[src/rtl/id_ex_stage.sv]
// ID/EX pipeline register with RAW hazard resolution feeding the ALU.
// ID_EX_FORWARD_EN selects M/W forwarding; undefined, decode stalls on E/M producers.
module id_ex_stage #(
  parameter int unsigned WIDTH = 32,
  parameter int unsigned REGW  = 5
) (
  input  logic             clk,
  input  logic             reset,
  input  logic             ValidD,
  input  logic [REGW-1:0]  RsD,
  input  logic [REGW-1:0]  RtD,
  input  logic [REGW-1:0]  RdD,
  input  logic [WIDTH-1:0] RD1D,
  input  logic [WIDTH-1:0] RD2D,
  input  logic [WIDTH-1:0] SignImmD,
  input  logic [4:0]       ShamtD,
  input  logic [3:0]       ALUControlD,
  input  logic             ALUSrcD,
  input  logic             ShiftSrcD,
  input  logic             RegDstD,
  input  logic             RegWriteD,
  input  logic             MemtoRegD,
  input  logic             MemWriteD,
  input  logic             FlushE,
  input  logic [WIDTH-1:0] ALUOutM,
  input  logic [REGW-1:0]  WriteRegM,
  input  logic             RegWriteM,
  input  logic [WIDTH-1:0] ResultW,
  input  logic [REGW-1:0]  WriteRegW,
  input  logic             RegWriteW,
  output logic [WIDTH-1:0] SrcAE,
  output logic [WIDTH-1:0] SrcBE,
  output logic [3:0]       ALUControlE,
  output logic [WIDTH-1:0] WriteDataE,
  output logic [REGW-1:0]  WriteRegE,
  output logic             RegWriteE,
  output logic             MemtoRegE,
  output logic             MemWriteE,
  output logic             ValidE,
  output logic             StallD
);

  logic [REGW-1:0]  rs_q, rt_q, rd_q;
  logic [WIDTH-1:0] rd1_q, rd2_q, imm_q;
  logic [4:0]       shamt_q;
  logic [3:0]       alu_ctrl_q;
  logic             alu_src_q, shift_src_q, reg_dst_q;
  logic             reg_write_q, mem_to_reg_q, mem_write_q, valid_q;
  logic [WIDTH-1:0] fwd_a, fwd_b;
  logic [REGW-1:0]  write_reg_e;

  // Data fields are don't-care in a bubble, so they load unconditionally.
  always_ff @(posedge clk) begin
    if (reset) begin
      rs_q         <= '0;
      rt_q         <= '0;
      rd_q         <= '0;
      rd1_q        <= '0;
      rd2_q        <= '0;
      imm_q        <= '0;
      shamt_q      <= '0;
      alu_ctrl_q   <= '0;
      alu_src_q    <= 1'b0;
      shift_src_q  <= 1'b0;
      reg_dst_q    <= 1'b0;
      reg_write_q  <= 1'b0;
      mem_to_reg_q <= 1'b0;
      mem_write_q  <= 1'b0;
      valid_q      <= 1'b0;
    end else begin
      rs_q    <= RsD;
      rt_q    <= RtD;
      rd_q    <= RdD;
      rd1_q   <= RD1D;
      rd2_q   <= RD2D;
      imm_q   <= SignImmD;
      shamt_q <= ShamtD;
      if (FlushE || StallD) begin
        alu_ctrl_q   <= '0;
        alu_src_q    <= 1'b0;
        shift_src_q  <= 1'b0;
        reg_dst_q    <= 1'b0;
        reg_write_q  <= 1'b0;
        mem_to_reg_q <= 1'b0;
        mem_write_q  <= 1'b0;
        valid_q      <= 1'b0;
      end else begin
        alu_ctrl_q   <= ALUControlD;
        alu_src_q    <= ALUSrcD;
        shift_src_q  <= ShiftSrcD;
        reg_dst_q    <= RegDstD;
        reg_write_q  <= RegWriteD;
        mem_to_reg_q <= MemtoRegD;
        mem_write_q  <= MemWriteD;
        valid_q      <= ValidD;
      end
    end
  end

  assign write_reg_e = reg_dst_q ? rd_q : rt_q;

`ifdef ID_EX_FORWARD_EN
  always_comb begin
    fwd_a = rd1_q;
    fwd_b = rd2_q;
    if (RegWriteM && (WriteRegM != '0) && (WriteRegM == rs_q)) begin
      fwd_a = ALUOutM;
    end else if (RegWriteW && (WriteRegW != '0) && (WriteRegW == rs_q)) begin
      fwd_a = ResultW;
    end
    if (RegWriteM && (WriteRegM != '0) && (WriteRegM == rt_q)) begin
      fwd_b = ALUOutM;
    end else if (RegWriteW && (WriteRegW != '0) && (WriteRegW == rt_q)) begin
      fwd_b = ResultW;
    end
  end

  // Only a load in E has no value to forward yet.
  assign StallD = ValidD & mem_to_reg_q & reg_write_q & (write_reg_e != '0) &
                  ((write_reg_e == RsD) | (write_reg_e == RtD));
`else
  logic rs_hit, rt_hit;
  logic unused_fwd;

  assign fwd_a = rd1_q;
  assign fwd_b = rd2_q;

  // W is covered by the register file writing before it reads.
  assign rs_hit = (RsD != '0) & ((reg_write_q & (write_reg_e == RsD)) |
                                 (RegWriteM & (WriteRegM == RsD)));
  assign rt_hit = (RtD != '0) & ((reg_write_q & (write_reg_e == RtD)) |
                                 (RegWriteM & (WriteRegM == RtD)));
  assign StallD = ValidD & (rs_hit | rt_hit);

  assign unused_fwd = ^{ALUOutM, ResultW, WriteRegW, RegWriteW, rs_q};
`endif

  // Shifts carry the amount in A and the value to shift in B.
  assign SrcAE       = shift_src_q ? {{(WIDTH-5){1'b0}}, shamt_q} : fwd_a;
  assign SrcBE       = alu_src_q ? imm_q : fwd_b;
  assign WriteDataE  = fwd_b;
  assign WriteRegE   = write_reg_e;
  assign ALUControlE = alu_ctrl_q;
  assign RegWriteE   = reg_write_q;
  assign MemtoRegE   = mem_to_reg_q;
  assign MemWriteE   = mem_write_q;
  assign ValidE      = valid_q;

endmodule
[config.mk]
export PLATFORM = asap7
export DESIGN_NAME = id_ex_stage
export DESIGN_NICKNAME = d
export VERILOG_FILES = /design/src/rtl/id_ex_stage.sv
export SDC_FILE = /design/constraint.sdc
export NUM_CORES = 1
export LEC_CHECK = 0
export BUFFER_PORTS_ARGS = -buffer_cell BUFx3_ASAP7_75t_R
export CORE_MARGIN = 1
export CORE_UTILIZATION = 40
export CORNER = TC
export DETAILED_ROUTE_END_ITERATION = 16
export PLACE_DENSITY_LB_ADDON = 0.12
export SYNTH_ARGS = -nofsm -noshare
export SYNTH_HDL_FRONTEND = slang
export SYNTH_SLANG_ARGS = --single-unit
[constraint.sdc]
# times in ps, capacitances in fF
create_clock -name clk -period 295 [get_ports clk]
set_input_delay 59 -clock clk [delete_from_list [all_inputs] [get_ports clk]]
set_output_delay 59 -clock clk [all_outputs]
set_load 0.5 [all_outputs]
==> results of run 1 <==
==> metal layers <==
layer | track usage | share of wire | vias up
M7 | 0 | 0 | -
M4 | 0.0498 | 0.12 | 128
M6 | 0 | 0 | 0
M3 | 0.179 | 0.47 | 341
M2 | 0.169 | 0.35 | 2537
M1 | - | - | 2311
M5 | 0.0375 | 0.062 | 0
==> through the flow <==
step | utilization | std cells | total power [mW]
floorplan | - | 531 | 0.628
global route | 0.664 | 1029 | 1.42
CTS | 0.658 | 1025 | 1.39
global placement | 0.550 | 867 | 0.724
detailed placement | 0.550 | 867 | 0.726
finish | 0.664 | 1029 | 1.39
==> registers in the layout, summed over array words and instances, names as in the netlist, 4 cells and up <==
signal,cells
ALUControlE,4
imm_q,32
shamt_q,5
fwd_a,32
rt_q,5
WriteDataE,32
rd_q,5
==> cell usage after synthesis <==
cell type | n | area share
AND3x2_ASAP7_75t_R | 9 | 0.013
OA21x2_ASAP7_75t_R | 39 | 0.058
OR3x1_ASAP7_75t_R | 2 | 0.0026
INVx1_ASAP7_75t_R | 114 | 0.073
XOR2x2_ASAP7_75t_R | 6 | 0.014
NAND2x1_ASAP7_75t_R | 37 | 0.047
OR4x1_ASAP7_75t_R | 7 | 0.010
AND4x1_ASAP7_75t_R | 2 | 0.0030
XNOR2x2_ASAP7_75t_R | 10 | 0.023
AO21x1_ASAP7_75t_R | 4 | 0.0051
NOR2x1_ASAP7_75t_R | 3 | 0.0038
AND3x1_ASAP7_75t_R | 1 | 0.0013
INVx2_ASAP7_75t_R | 1 | 0.00085
XNOR2x1_ASAP7_75t_R | 4 | 0.010
DFFHQNx1_ASAP7_75t_R | 122 | 0.52
BUFx2_ASAP7_75t_R | 24 | 0.026
BUFx6f_ASAP7_75t_R | 1 | 0.0021
AND2x2_ASAP7_75t_R | 143 | 0.18
AO21x2_ASAP7_75t_R | 2 | 0.0030
==> power by group through the flow <==
stage | combinational [mW] | sequential, mW | clock [mW]
final | 0.236 | 0.521 | 0.627
after global routing | 0.247 | 0.522 | 0.654
after CTS | 0.235 | 0.521 | 0.636
after detailed placement | 0.194 | 0.532 | 0
after global placement | 0.192 | 0.531 | 0
after floorplan | 0.0971 | 0.531 | 0
==> tightest hold or removal path: stages <==
cell and delay (ps):
BUFx2_ASAP7_75t_R 15, BUFx3_ASAP7_75t_R 16, AND3x2_ASAP7_75t_R 16
==> worst max-delay path by stage <==
stage	slack, ps	cells after the start	start	endpoint
after floorplan	-35	8	reg_dst_q	StallD
after global placement	-43	8	reg_dst_q	StallD
after detailed placement	-47	8	reg_dst_q	StallD
after CTS	-132	8	reg_dst_q	StallD
after global routing	-142	8	reg_dst_q	StallD
final	-130	8	reg_dst_q	StallD
==> logic make-up (layout without fill, tap and decap cells) <==
| family | after synthesis | in the layout | share of synthesized area |
|---|---|---|---|
| AOI/OAI and AO/OA | 45 | 45 | 0.0663 |
| xor gates and xnor gates | 20 | 20 | 0.0477 |
| and+or+nand+nor | 204 | 204 | 0.265 |
| DFF | 122 | 122 | 0.520 |
| buffers and inverters | 140 | 542 | 0.101 |
==> layout make-up <==
class,count,share of cell area
well taps,96,0.0250
clock inverters,5,0.00351
flip-flops and latches,122,0.318
multi-input cells,269,0.247
clock buffers,27,0.0527
repair buffers,395,0.308
inverters,115,0.0458
==> what timing repair did <==
item | CTS | global route
gates cloned | 5 | 2
hold buffers | 117 | 1
setup endpoints to repair | 70 | 54
resized for setup | 54 | 16
setup buffers | 4 | 2
pin swaps | 7 | 14
endpoints found under the hold margin | 117 | 1
==> impl_summary.log, run 1 <==
INFO  metric worst_slew_pin_slew = 146 ps
INFO  metric fmax = 2360 MHz
INFO  metric post_synth.cell_area_avg = 0.129 µm²
INFO  metric core-area = 169 µm²
INFO  metric clock_tree.root_cell = BUFx4_ASAP7_75t_R
INFO  metric timing.critical_path.cells = AND2x2, AO21x2, XNOR2x1, OR4x1, OR4x1, AO21x2, INVx2, BUFx3
INFO  metric avgRoutedWirePerCell = 1.56 µm
INFO  metric drv.max_cap_violation_count = 0
INFO  metric routabilityCongestion = 0.548
INFO  metric clkLatencyLatePin = 82 ps
INFO  metric count_of_unique_library_cells_instantiated_by_yosys = 19
INFO  metric grt_pass1_wl = 2560 µm
INFO  metric share_of_synthesized_area_occupied_by_flip_flops_and_latches = 0.520
INFO  metric maxSlewHeadroom = 0.545
INFO  metric cts_buffers = 17
INFO  metric tns = -1190 ps
INFO  metric final_design_area_no_fill = 112 µm²
INFO  metric drt_pre_antenna_iters = 4
INFO  metric syn_inst = 531
INFO  metric combinationalPowerShare = 0.171
INFO  metric cpMaxStageDelayCell = DFFHQNx1_ASAP7_75t_R
INFO  metric final_hold_viol_count = 0
INFO  metric grt_pass1_vias = 5667
INFO  metric final_max_slew_viol_count = 0
INFO  metric failing_checks = setup timing
INFO  metric antenna_cells = 0
INFO  metric nFillCells = 821
INFO  metric detailedPlacementHpwl = 1140 µm
INFO  metric layout_worst_path_cycle_share = 1.44
INFO  metric register_area = 35.6 µm²
INFO  metric p_clk_frac = 0.453
INFO  metric power_leakage = 112 nW
INFO  metric sequentialPowerShare = 0.376
INFO  metric rr_worst_depth = 10
INFO  metric syn-num-nets = 737
INFO  metric multiInputGateArea = 27.7 µm²
INFO  metric p_sw = 289 µW
INFO  metric ys_warn_count = 1
INFO  metric number_of_antenna_violating_nets_in_the_routed_design = 0
INFO  metric critical_path_peak_fanout = 6
INFO  metric m3RoutedLength = 752 µm
INFO  metric initial_core_util = 0.406
INFO  metric worstHoldPathType = in -> reg
INFO  metric endpoint_kind = output pin
INFO  metric timing.critical_path.slowest_cell_delay = 67 ps
INFO  metric detailroute.via_count = 5317
INFO  metric synth-seq-cells = 122
INFO  metric wl_m2 = 557 µm
INFO  metric r2r_setup_slack = -45 ps
INFO  metric total_power_divided_by_cell_area = 12400 nW/µm²
INFO  metric reg2reg_from = reg_dst_q
INFO  metric required = 236 ps
INFO  metric die_w = 15.1 µm
INFO  metric post_drt_via_cell_ratio = 5.17
INFO  metric worst-endpoint-arrival = 366 ps
INFO  metric die_area = 227 µm²
INFO  metric tritoncts = done
INFO  metric worst_setup_margin = -130 ps
INFO  metric path_buf_inv = 2
INFO  metric hold_path_depth = 3
INFO  metric cts-root-to-sink-buffers = 2
INFO  metric worstReg2RegEnd = alu_src_q
INFO  metric postPlaceCellArea = 92.7 µm²
INFO  metric setup_slack_placement = -47.0 ps
INFO  metric hold_end = shift_src_q
INFO  metric switching_share = 0.209
INFO  metric most_frequent_cells_in_the_layout = BUFx3_ASAP7_75t_R (262), AND2x2_ASAP7_75t_R (142), DFFHQNx1_ASAP7_75t_R (120), BUFx2_ASAP7_75t_R (120), INVx1_ASAP7_75t_R (108)
INFO  metric hold_path.startpoint = ShiftSrcD
INFO  metric status = finished, violations left
INFO  metric groute.usage.overall = 0.0888
INFO  metric final_nets = 1126
INFO  metric layout.cells.most_common = BUFx3_ASAP7_75t_R
INFO  metric die-height = 15.1 µm
INFO  metric drt_wl_total = 1600 µm
INFO  metric cpLargestDelayFamily = simple AND/OR/NAND/NOR gates
INFO  metric criticalPathCategory = reg -> out
INFO  metric final_critical_path_required_period = 425 ps
INFO  metric rsz_0062_raised_after_global_routing = true
INFO  metric max-vdd-ir-drop = 6.05 mV
INFO  metric syn_area = 68.4 µm²
INFO  metric m4WireLength = 192 µm
INFO  metric row_count = 48
INFO  metric setup-violations-final = 44
INFO  metric hold_slack = 7.05 ps
INFO  metric cts.sinks = 122
INFO  metric number_of_port_buffers = 245
INFO  metric cts_htree_levels = 4
INFO  metric global_route.overflow_total = 0
INFO  metric grt_max_degree = 112
INFO  metric synthToLayoutAreaGrowth = 63.7%
INFO  metric internal_power_summed_over_all_cells = 1.10 mW
INFO  metric drt_drc_violations_left = 0
INFO  metric initialDrtViolationCount = 105
INFO  metric count_of_pins_on_the_block_boundary = 316
INFO  metric critPathLaunchType = register
INFO  metric clk_pin_slew = 15 ps
INFO  metric share_of_post_route_cells_with_drive_strength_above_1 = 0.727
INFO  metric fin_skew = 5.05 ps
Note: power is estimated with default switching activity, not from simulation.
==> run 2: changes to the inputs <==
SKIP_LAST_GASP = 1   (was default)
==> run 2 against run 1 <==
  * The flow still finishes with violations (setup timing)
  * Critical path type unchanged
  * Clock-buffer cell count unchanged
  * Setup slack got worse by 0.17 ps
  * Clock power about the same
==> impl_summary.log, run 2 (synthesis results as in run 1) <==
INFO  metric hold_path.startpoint = MemWriteD (was ShiftSrcD)
INFO  metric share_of_post_route_cells_with_drive_strength_above_1 = 0.726 (was 0.727)
INFO  metric reg2reg_from = reg_dst_q (unchanged)
INFO  metric die_w = 15.1 µm (unchanged)
INFO  metric core-area = 169 µm² (unchanged)
INFO  metric grt_max_degree = 112 (unchanged)
INFO  metric switching_share = 0.209 (about the same)
INFO  metric power_leakage = 112 nW (about the same)
INFO  metric max-vdd-ir-drop = 6.05 mV (about the same)
INFO  metric final_critical_path_required_period = 425 ps (about the same)
INFO  metric cts.sinks = 122 (unchanged)
INFO  metric critical_path_peak_fanout = 6 (unchanged)
INFO  metric rr_worst_depth = 10 (unchanged)
INFO  metric fin_skew = 5.07 ps (was 5.05 ps)
INFO  metric worst_setup_margin = -130 ps (about the same)
INFO  metric hold_end = MemWriteE (was shift_src_q)
INFO  metric setup_slack_placement = -47.0 ps (unchanged)
INFO  metric detailroute.via_count = 5325 (was 5317)
INFO  metric maxSlewHeadroom = 0.548 (was 0.545)
INFO  metric die_area = 227 µm² (unchanged)
INFO  metric drt_drc_violations_left = 0 (unchanged)
INFO  metric final_max_slew_viol_count = 0 (unchanged)
INFO  metric hold_path_depth = 3 (unchanged)
INFO  metric antenna_cells = 0 (unchanged)
INFO  metric cts_htree_levels = 4 (unchanged)
INFO  metric layout.cells.most_common = BUFx3_ASAP7_75t_R (unchanged)
INFO  metric r2r_setup_slack = -45 ps (about the same)
INFO  metric total_power_divided_by_cell_area = 12400 nW/µm² (about the same)
INFO  metric status = finished, violations left (unchanged)
INFO  metric avgRoutedWirePerCell = 1.56 µm (unchanged)
INFO  metric failing_checks = setup timing (unchanged)
INFO  metric sequentialPowerShare = 0.376 (about the same)
INFO  metric number_of_port_buffers = 245 (unchanged)
INFO  metric cts_buffers = 17 (unchanged)
INFO  metric p_clk_frac = 0.453 (about the same)
INFO  metric endpoint_kind = output pin (unchanged)
INFO  metric layout_worst_path_cycle_share = 1.44 (about the same)
INFO  metric clkLatencyLatePin = 82 ps (about the same)
INFO  metric criticalPathCategory = reg -> out (unchanged)
INFO  metric cts-root-to-sink-buffers = 2 (unchanged)
INFO  metric clk_pin_slew = 15 ps (about the same)
INFO  metric most_frequent_cells_in_the_layout = BUFx3_ASAP7_75t_R (262), AND2x2_ASAP7_75t_R (142), DFFHQNx1_ASAP7_75t_R (121), BUFx2_ASAP7_75t_R (121), INVx1_ASAP7_75t_R (108) (was BUFx3_ASAP7_75t_R (262), AND2x2_ASAP7_75t_R (142), DFFHQNx1_ASAP7_75t_R (120), BUFx2_ASAP7_75t_R (120), INVx1_ASAP7_75t_R (108))
INFO  metric final_hold_viol_count = 0 (unchanged)
INFO  metric routabilityCongestion = 0.548 (unchanged)
INFO  metric cpLargestDelayFamily = simple AND/OR/NAND/NOR gates (unchanged)
INFO  metric worst_slew_pin_slew = 145 ps (was 146 ps)
INFO  metric combinationalPowerShare = 0.170 (was 0.171)
INFO  metric cpMaxStageDelayCell = DFFHQNx1_ASAP7_75t_R (unchanged)
INFO  metric drt_pre_antenna_iters = 4 (unchanged)
INFO  metric detailedPlacementHpwl = 1140 µm (unchanged)
INFO  metric worstReg2RegEnd = alu_src_q (unchanged)
INFO  metric required = 236 ps (about the same)
INFO  metric worst-endpoint-arrival = 366 ps (about the same)
INFO  metric rsz_0062_raised_after_global_routing = true (unchanged)
INFO  metric die-height = 15.1 µm (unchanged)
INFO  metric p_sw = 289 µW (about the same)
INFO  metric initial_core_util = 0.406 (unchanged)
INFO  metric clock_tree.root_cell = BUFx4_ASAP7_75t_R (unchanged)
INFO  metric post_drt_via_cell_ratio = 5.17 (about the same)
INFO  metric timing.critical_path.slowest_cell_delay = 67 ps (about the same)
INFO  metric count_of_pins_on_the_block_boundary = 316 (unchanged)
INFO  metric timing.critical_path.cells = AND2x2, AO21x2, XNOR2x1, OR4x1, OR4x1, AO21x2, INVx2, BUFx3 (unchanged)
INFO  metric final_nets = 1126 (unchanged)
INFO  metric global_route.overflow_total = 0 (unchanged)
INFO  metric path_buf_inv = 2 (unchanged)
INFO  metric drt_wl_total = 1600 µm (unchanged)
INFO  metric tritoncts = done (unchanged)
INFO  metric internal_power_summed_over_all_cells = 1.10 mW (about the same)
INFO  metric initialDrtViolationCount = 106 (was 105)
INFO  metric drv.max_cap_violation_count = 0 (unchanged)
INFO  metric grt_pass1_wl = 2560 µm (unchanged)
INFO  metric row_count = 48 (unchanged)
INFO  metric setup-violations-final = 57 (was 44)
INFO  metric groute.usage.overall = 0.0888 (unchanged)
INFO  metric design_power_total = 1.39 mW (about the same)
INFO  metric fmax = 2350 MHz (was 2360 MHz)
INFO  metric worstHoldPathType = in -> reg (unchanged)
INFO  metric grt_pass1_vias = 5667 (unchanged)
INFO  metric critPathLaunchType = register (unchanged)
INFO  metric synthToLayoutAreaGrowth = 63.6% (was 63.7%)
INFO  metric number_of_antenna_violating_nets_in_the_routed_design = 0 (unchanged)
==> run 2: how the worst max path moves through the flow <==
stage,depth (start not counted),from,to,slack [ps]
floorplan,8,reg_dst_q,StallD,-35
global placement,8,reg_dst_q,StallD,-43
detailed placement,8,reg_dst_q,StallD,-47
CTS,8,reg_dst_q,StallD,-132
global route,8,reg_dst_q,StallD,-143
finish,8,reg_dst_q,StallD,-130
==> run 2: power by group through the flow <==
stage               combinational (mW)  clock [mW]  sequential, mW
floorplan                       0.0971           0           0.531
global placement                 0.192           0           0.531
detailed placement               0.194           0           0.532
CTS                              0.235       0.636           0.521
global route                     0.247       0.654           0.522
finish                           0.236       0.628           0.521
==> run 2: final cells by class <==
class | count | area, µm²
fill | 821 | 56.7
sequential | 122 | 35.6
timing repair buffer | 395 | 34.4
multi-input combinational | 269 | 27.7
clock buffer | 27 | 5.90
inverter | 115 | 5.13
tap | 96 | 2.80
clock inverter | 5 | 0.394
==> run 2: through the flow <==
stage / utilization / TNS [ps] / cells / instance area, µm² / hold WS (ps)
2_1_floorplan: - / -35.3 / 531 / 68.4 / 60.9
3_3_place_gp: 0.550 / -221 / 867 / 92.7 / 75.1
3_5_place_dp: 0.550 / -233 / 867 / 92.7 / 75.1
4_1_cts: 0.658 / -1079 / 1025 / 111 / 1.22
5_1_grt: 0.664 / -2033 / 1029 / 112 / 1.19
6_report: 0.664 / -1242 / 1029 / 112 / 7.11
==> run 2: routing by layer <==
metal | vias up | routed length (µm) | track usage
M1 | 2310 | - | -
M2 | 2542 | 555 | 0.169
M3 | 345 | 752 | 0.179
M4 | 128 | 193 | 0.0498
M5 | 0 | 100 | 0.0375
M6 | 0 | 0 | 0
M7 | - | 0 | 0
==> run 2: repair_timing <==
item	in CTS	in global routing
gates cloned	5	2
setup buffers	4	2
pin swaps	7	13
gates resized for setup	54	13
endpoints found under the setup margin	70	54
hold buffers	117	1
endpoints found under the hold margin	117	1
==> run 2: worst reg2reg max path, stage by stage (launching register included) <==
cell                  delay (ps)
DFFHQNx1_ASAP7_75t_R          67
AND2x2_ASAP7_75t_R            32
AO21x2_ASAP7_75t_R            31
XNOR2x1_ASAP7_75t_R           22
OR4x1_ASAP7_75t_R             38
OR4x1_ASAP7_75t_R             40
AO21x2_ASAP7_75t_R            29
BUFx3_ASAP7_75t_R             20
BUFx6f_ASAP7_75t_R            17
BUFx6f_ASAP7_75t_R            17
AND3x2_ASAP7_75t_R            18
==> run 3: changes to the inputs <==
CELL_PAD_IN_SITES_DETAIL_PLACEMENT = 1   (was default)
CELL_PAD_IN_SITES_GLOBAL_PLACEMENT = 1   (was default)
CORE_UTILIZATION = 30   (was 40)
RECOVER_POWER = 50   (was default)
==> run 3 against run 2 <==
  * The run still ends with setup timing unresolved
  * Clock skew fell by 1.1 ps
  * Die area rose by 29%
  * Sequential share of layout area shrank 0.52 points
  * Flip-flop and latch count is the same
  * Global-route usage decreased by 0.99 points
  * Register-to-register slack about the same
  * Core utilization fell by 15 points
  * Clock power grew 2%
  * Design area up 1.7%
  * Largest cell class is now non-clock buffers
  * Largest power group unchanged
  * Highest routed layer unchanged
==> impl_summary.log, run 3 (synthesis results as in run 1) <==
INFO  metric detailedPlacementHpwl = 1340 µm (was 1140 µm)
INFO  metric max-vdd-ir-drop = 3.39 mV (was 6.05 mV)
INFO  metric final_nets = 1138 (was 1126)
INFO  metric layout_worst_path_cycle_share = 1.44 (about the same)
INFO  metric finished_layout_cells = 1055 (was 1029)
INFO  metric cts-root-to-sink-buffers = 2 (unchanged)
INFO  metric power_leakage = 116 nW (was 112 nW)
INFO  metric clk_pin_slew = 15 ps (about the same)
INFO  metric grt_pass1_vias = 5927 (was 5667)
INFO  metric hold_slack = 7.24 ps (was 7.11 ps)
INFO  metric worst_slew_pin_slew = 197 ps (was 145 ps)
INFO  metric tritoncts = done (unchanged)
INFO  metric routabilityCongestion = 0.524 (was 0.548)
INFO  metric cts.sinks = 122 (unchanged)
INFO  metric final_hold_viol_count = 0 (unchanged)
INFO  metric maxSlewHeadroom = 0.385 (was 0.548)
INFO  metric setup-violations-final = 80 (was 57)
INFO  metric count_of_pins_on_the_block_boundary = 316 (unchanged)
INFO  metric postPlaceCellArea = 93.3 µm² (was 92.7 µm²)
INFO  metric worst-endpoint-arrival = 367 ps (was 366 ps)
INFO  metric tns = -1613 ps (was -1242 ps)
INFO  metric failing_checks = setup timing (unchanged)
INFO  metric critPathLaunchType = register (unchanged)
INFO  metric cts_htree_levels = 4 (unchanged)
INFO  metric final_design_area_no_fill = 114 µm² (was 112 µm²)
INFO  metric fin_skew = 3.94 ps (was 5.07 ps)
INFO  metric rsz_0062_raised_after_global_routing = true (unchanged)
INFO  metric wl_m2 = 704 µm (was 555 µm)
INFO  metric status = finished, violations left (unchanged)
INFO  metric worstHoldPathType = in -> reg (unchanged)
INFO  metric drt_drc_violations_left = 0 (unchanged)
INFO  metric nFillCells = 1588 (was 821)
INFO  metric die-height = 17.1 µm (was 15.1 µm)
INFO  metric clkLatencyLatePin = 82 ps (about the same)
INFO  metric endpoint_kind = output pin (unchanged)
INFO  metric drt_wl_total = 1930 µm (was 1600 µm)
INFO  metric drv.max_cap_violation_count = 0 (unchanged)
INFO  metric synthToLayoutAreaGrowth = 66.4% (was 63.6%)
INFO  metric layout.cells.most_common = BUFx3_ASAP7_75t_R (unchanged)
INFO  metric design_power_total = 1.41 mW (was 1.39 mW)
INFO  metric m4WireLength = 180 µm (was 193 µm)
INFO  metric global_route.overflow_total = 0 (unchanged)
INFO  metric initialDrtViolationCount = 31 (was 106)
INFO  metric number_of_port_buffers = 245 (unchanged)
INFO  metric die_area = 292 µm² (was 227 µm²)
INFO  metric groute.usage.overall = 0.0789 (was 0.0888)
INFO  metric core-area = 224 µm² (was 169 µm²)
INFO  metric initial_core_util = 0.306 (was 0.406)
INFO  metric critical_path_peak_fanout = 6 (unchanged)
INFO  metric required = 236 ps (about the same)
INFO  metric share_of_post_route_cells_with_drive_strength_above_1 = 0.719 (was 0.726)
INFO  metric antenna_cells = 0 (unchanged)
INFO  metric row_count = 55 (was 48)
INFO  metric numPlacedInstances = 882 (was 867)
INFO  metric grt_pass1_wl = 2920 µm (was 2560 µm)
INFO  metric grt_max_degree = 60 (was 112)
INFO  metric fmax = 2350 MHz (about the same)
INFO  metric m3RoutedLength = 921 µm (was 752 µm)
INFO  metric die_w = 17.1 µm (was 15.1 µm)
INFO  metric post_drt_via_cell_ratio = 5.31 (was 5.17)
INFO  metric final_critical_path_required_period = 426 ps (was 425 ps)
INFO  metric most_frequent_cells_in_the_layout = BUFx3_ASAP7_75t_R (262), AND2x2_ASAP7_75t_R (140), BUFx2_ASAP7_75t_R (121), DFFHQNx1_ASAP7_75t_R (120), INVx1_ASAP7_75t_R (109) (was BUFx3_ASAP7_75t_R (262), AND2x2_ASAP7_75t_R (142), DFFHQNx1_ASAP7_75t_R (121), BUFx2_ASAP7_75t_R (121), INVx1_ASAP7_75t_R (108))
INFO  metric detailroute.via_count = 5599 (was 5325)
INFO  metric final_max_slew_viol_count = 0 (unchanged)
INFO  metric worst_setup_margin = -131 ps (was -130 ps)
INFO  metric number_of_antenna_violating_nets_in_the_routed_design = 0 (unchanged)
INFO  metric criticalPathCategory = reg -> out (unchanged)
INFO  metric drt_pre_antenna_iters = 2 (was 4)
INFO  metric total_power_divided_by_cell_area = 12300 nW/µm² (was 12400 nW/µm²)
INFO  metric clock_tree.root_cell = BUFx4_ASAP7_75t_R (unchanged)
INFO  metric cts_buffers = 17 (unchanged)
INFO  metric avgRoutedWirePerCell = 1.82 µm (was 1.56 µm)
-- run 3: changes by cell type in the layout (fill, tap and decap cells not counted), sizes merged --
| cell | delta |
|---|---|
| BUF | +9 |
| INV | +3 |
-- run 3: layout make-up --
class | count | area [µm²] | area share
clock buffers | 24 | 5.64 | 0.0496
clock inverters | 8 | 0.729 | 0.00640
inverters | 115 | 5.12 | 0.0450
multi-input cells | 269 | 27.3 | 0.239
flip-flops and latches | 122 | 35.6 | 0.313
well taps | 110 | 3.21 | 0.0282
repair buffers | 407 | 36.3 | 0.319
-- run 3: critical path: stages (launching register included) --
cell	delay, ps
DFFHQNx1_ASAP7_75t_R	68
AND2x2_ASAP7_75t_R	31
AO21x2_ASAP7_75t_R	31
XNOR2x1_ASAP7_75t_R	23
OR4x1_ASAP7_75t_R	39
OR4x1_ASAP7_75t_R	40
AO21x2_ASAP7_75t_R	30
INVx2_ASAP7_75t_R	8
BUFx3_ASAP7_75t_R	15
-- run 3: layer usage --
| layer | global-route usage | vias to the layer above | share of wire |
|---|---|---|---|
| M1 | - | 2333 | - |
| M2 | 0.152 | 2790 | 0.37 |
| M3 | 0.157 | 340 | 0.48 |
| M4 | 0.0403 | 136 | 0.094 |
| M5 | 0.0388 | 0 | 0.062 |
| M6 | 0 | 0 | 0 |
| M7 | 0 | - | 0 |
-- run 3: repair_timing --
item	CTS	global route
endpoints found under the hold margin	117	1
setup buffers	5	8
setup endpoints to repair	70	68
hold buffers	117	1
resized for setup	36	50
pin swaps	11	14
gates cloned	7	5
-- run 3: report_power, final --
group | switching, mW | internal [mW]
sequential | 0.0126 | 0.508
clock | 0.223 | 0.420
combinational | 0.0763 | 0.166
total | 0.312 | 1.09
-- run 3: stage by stage --
| stage | setup slack (ps) | utilization |
|---|---|---|
| floorplan | -35.3 | - |
| global placement | -43.1 | 0.417 |
| detailed placement | -49.2 | 0.417 |
| CTS | -134 | 0.494 |
| global route | -144 | 0.509 |
| finish | -131 | 0.509 |
-- run 3: path summary, 6_finish.rpt --
kind	from	endpoint	slack (ps)	cells past startpoint
hold / removal	ShiftSrcD	shift_src_q	7	3
setup / recovery	reg_dst_q	StallD	-131	8
hold reg to reg	RegWriteE	ValidE	95	2
setup reg to reg	reg_dst_q	alu_src_q	-46	10
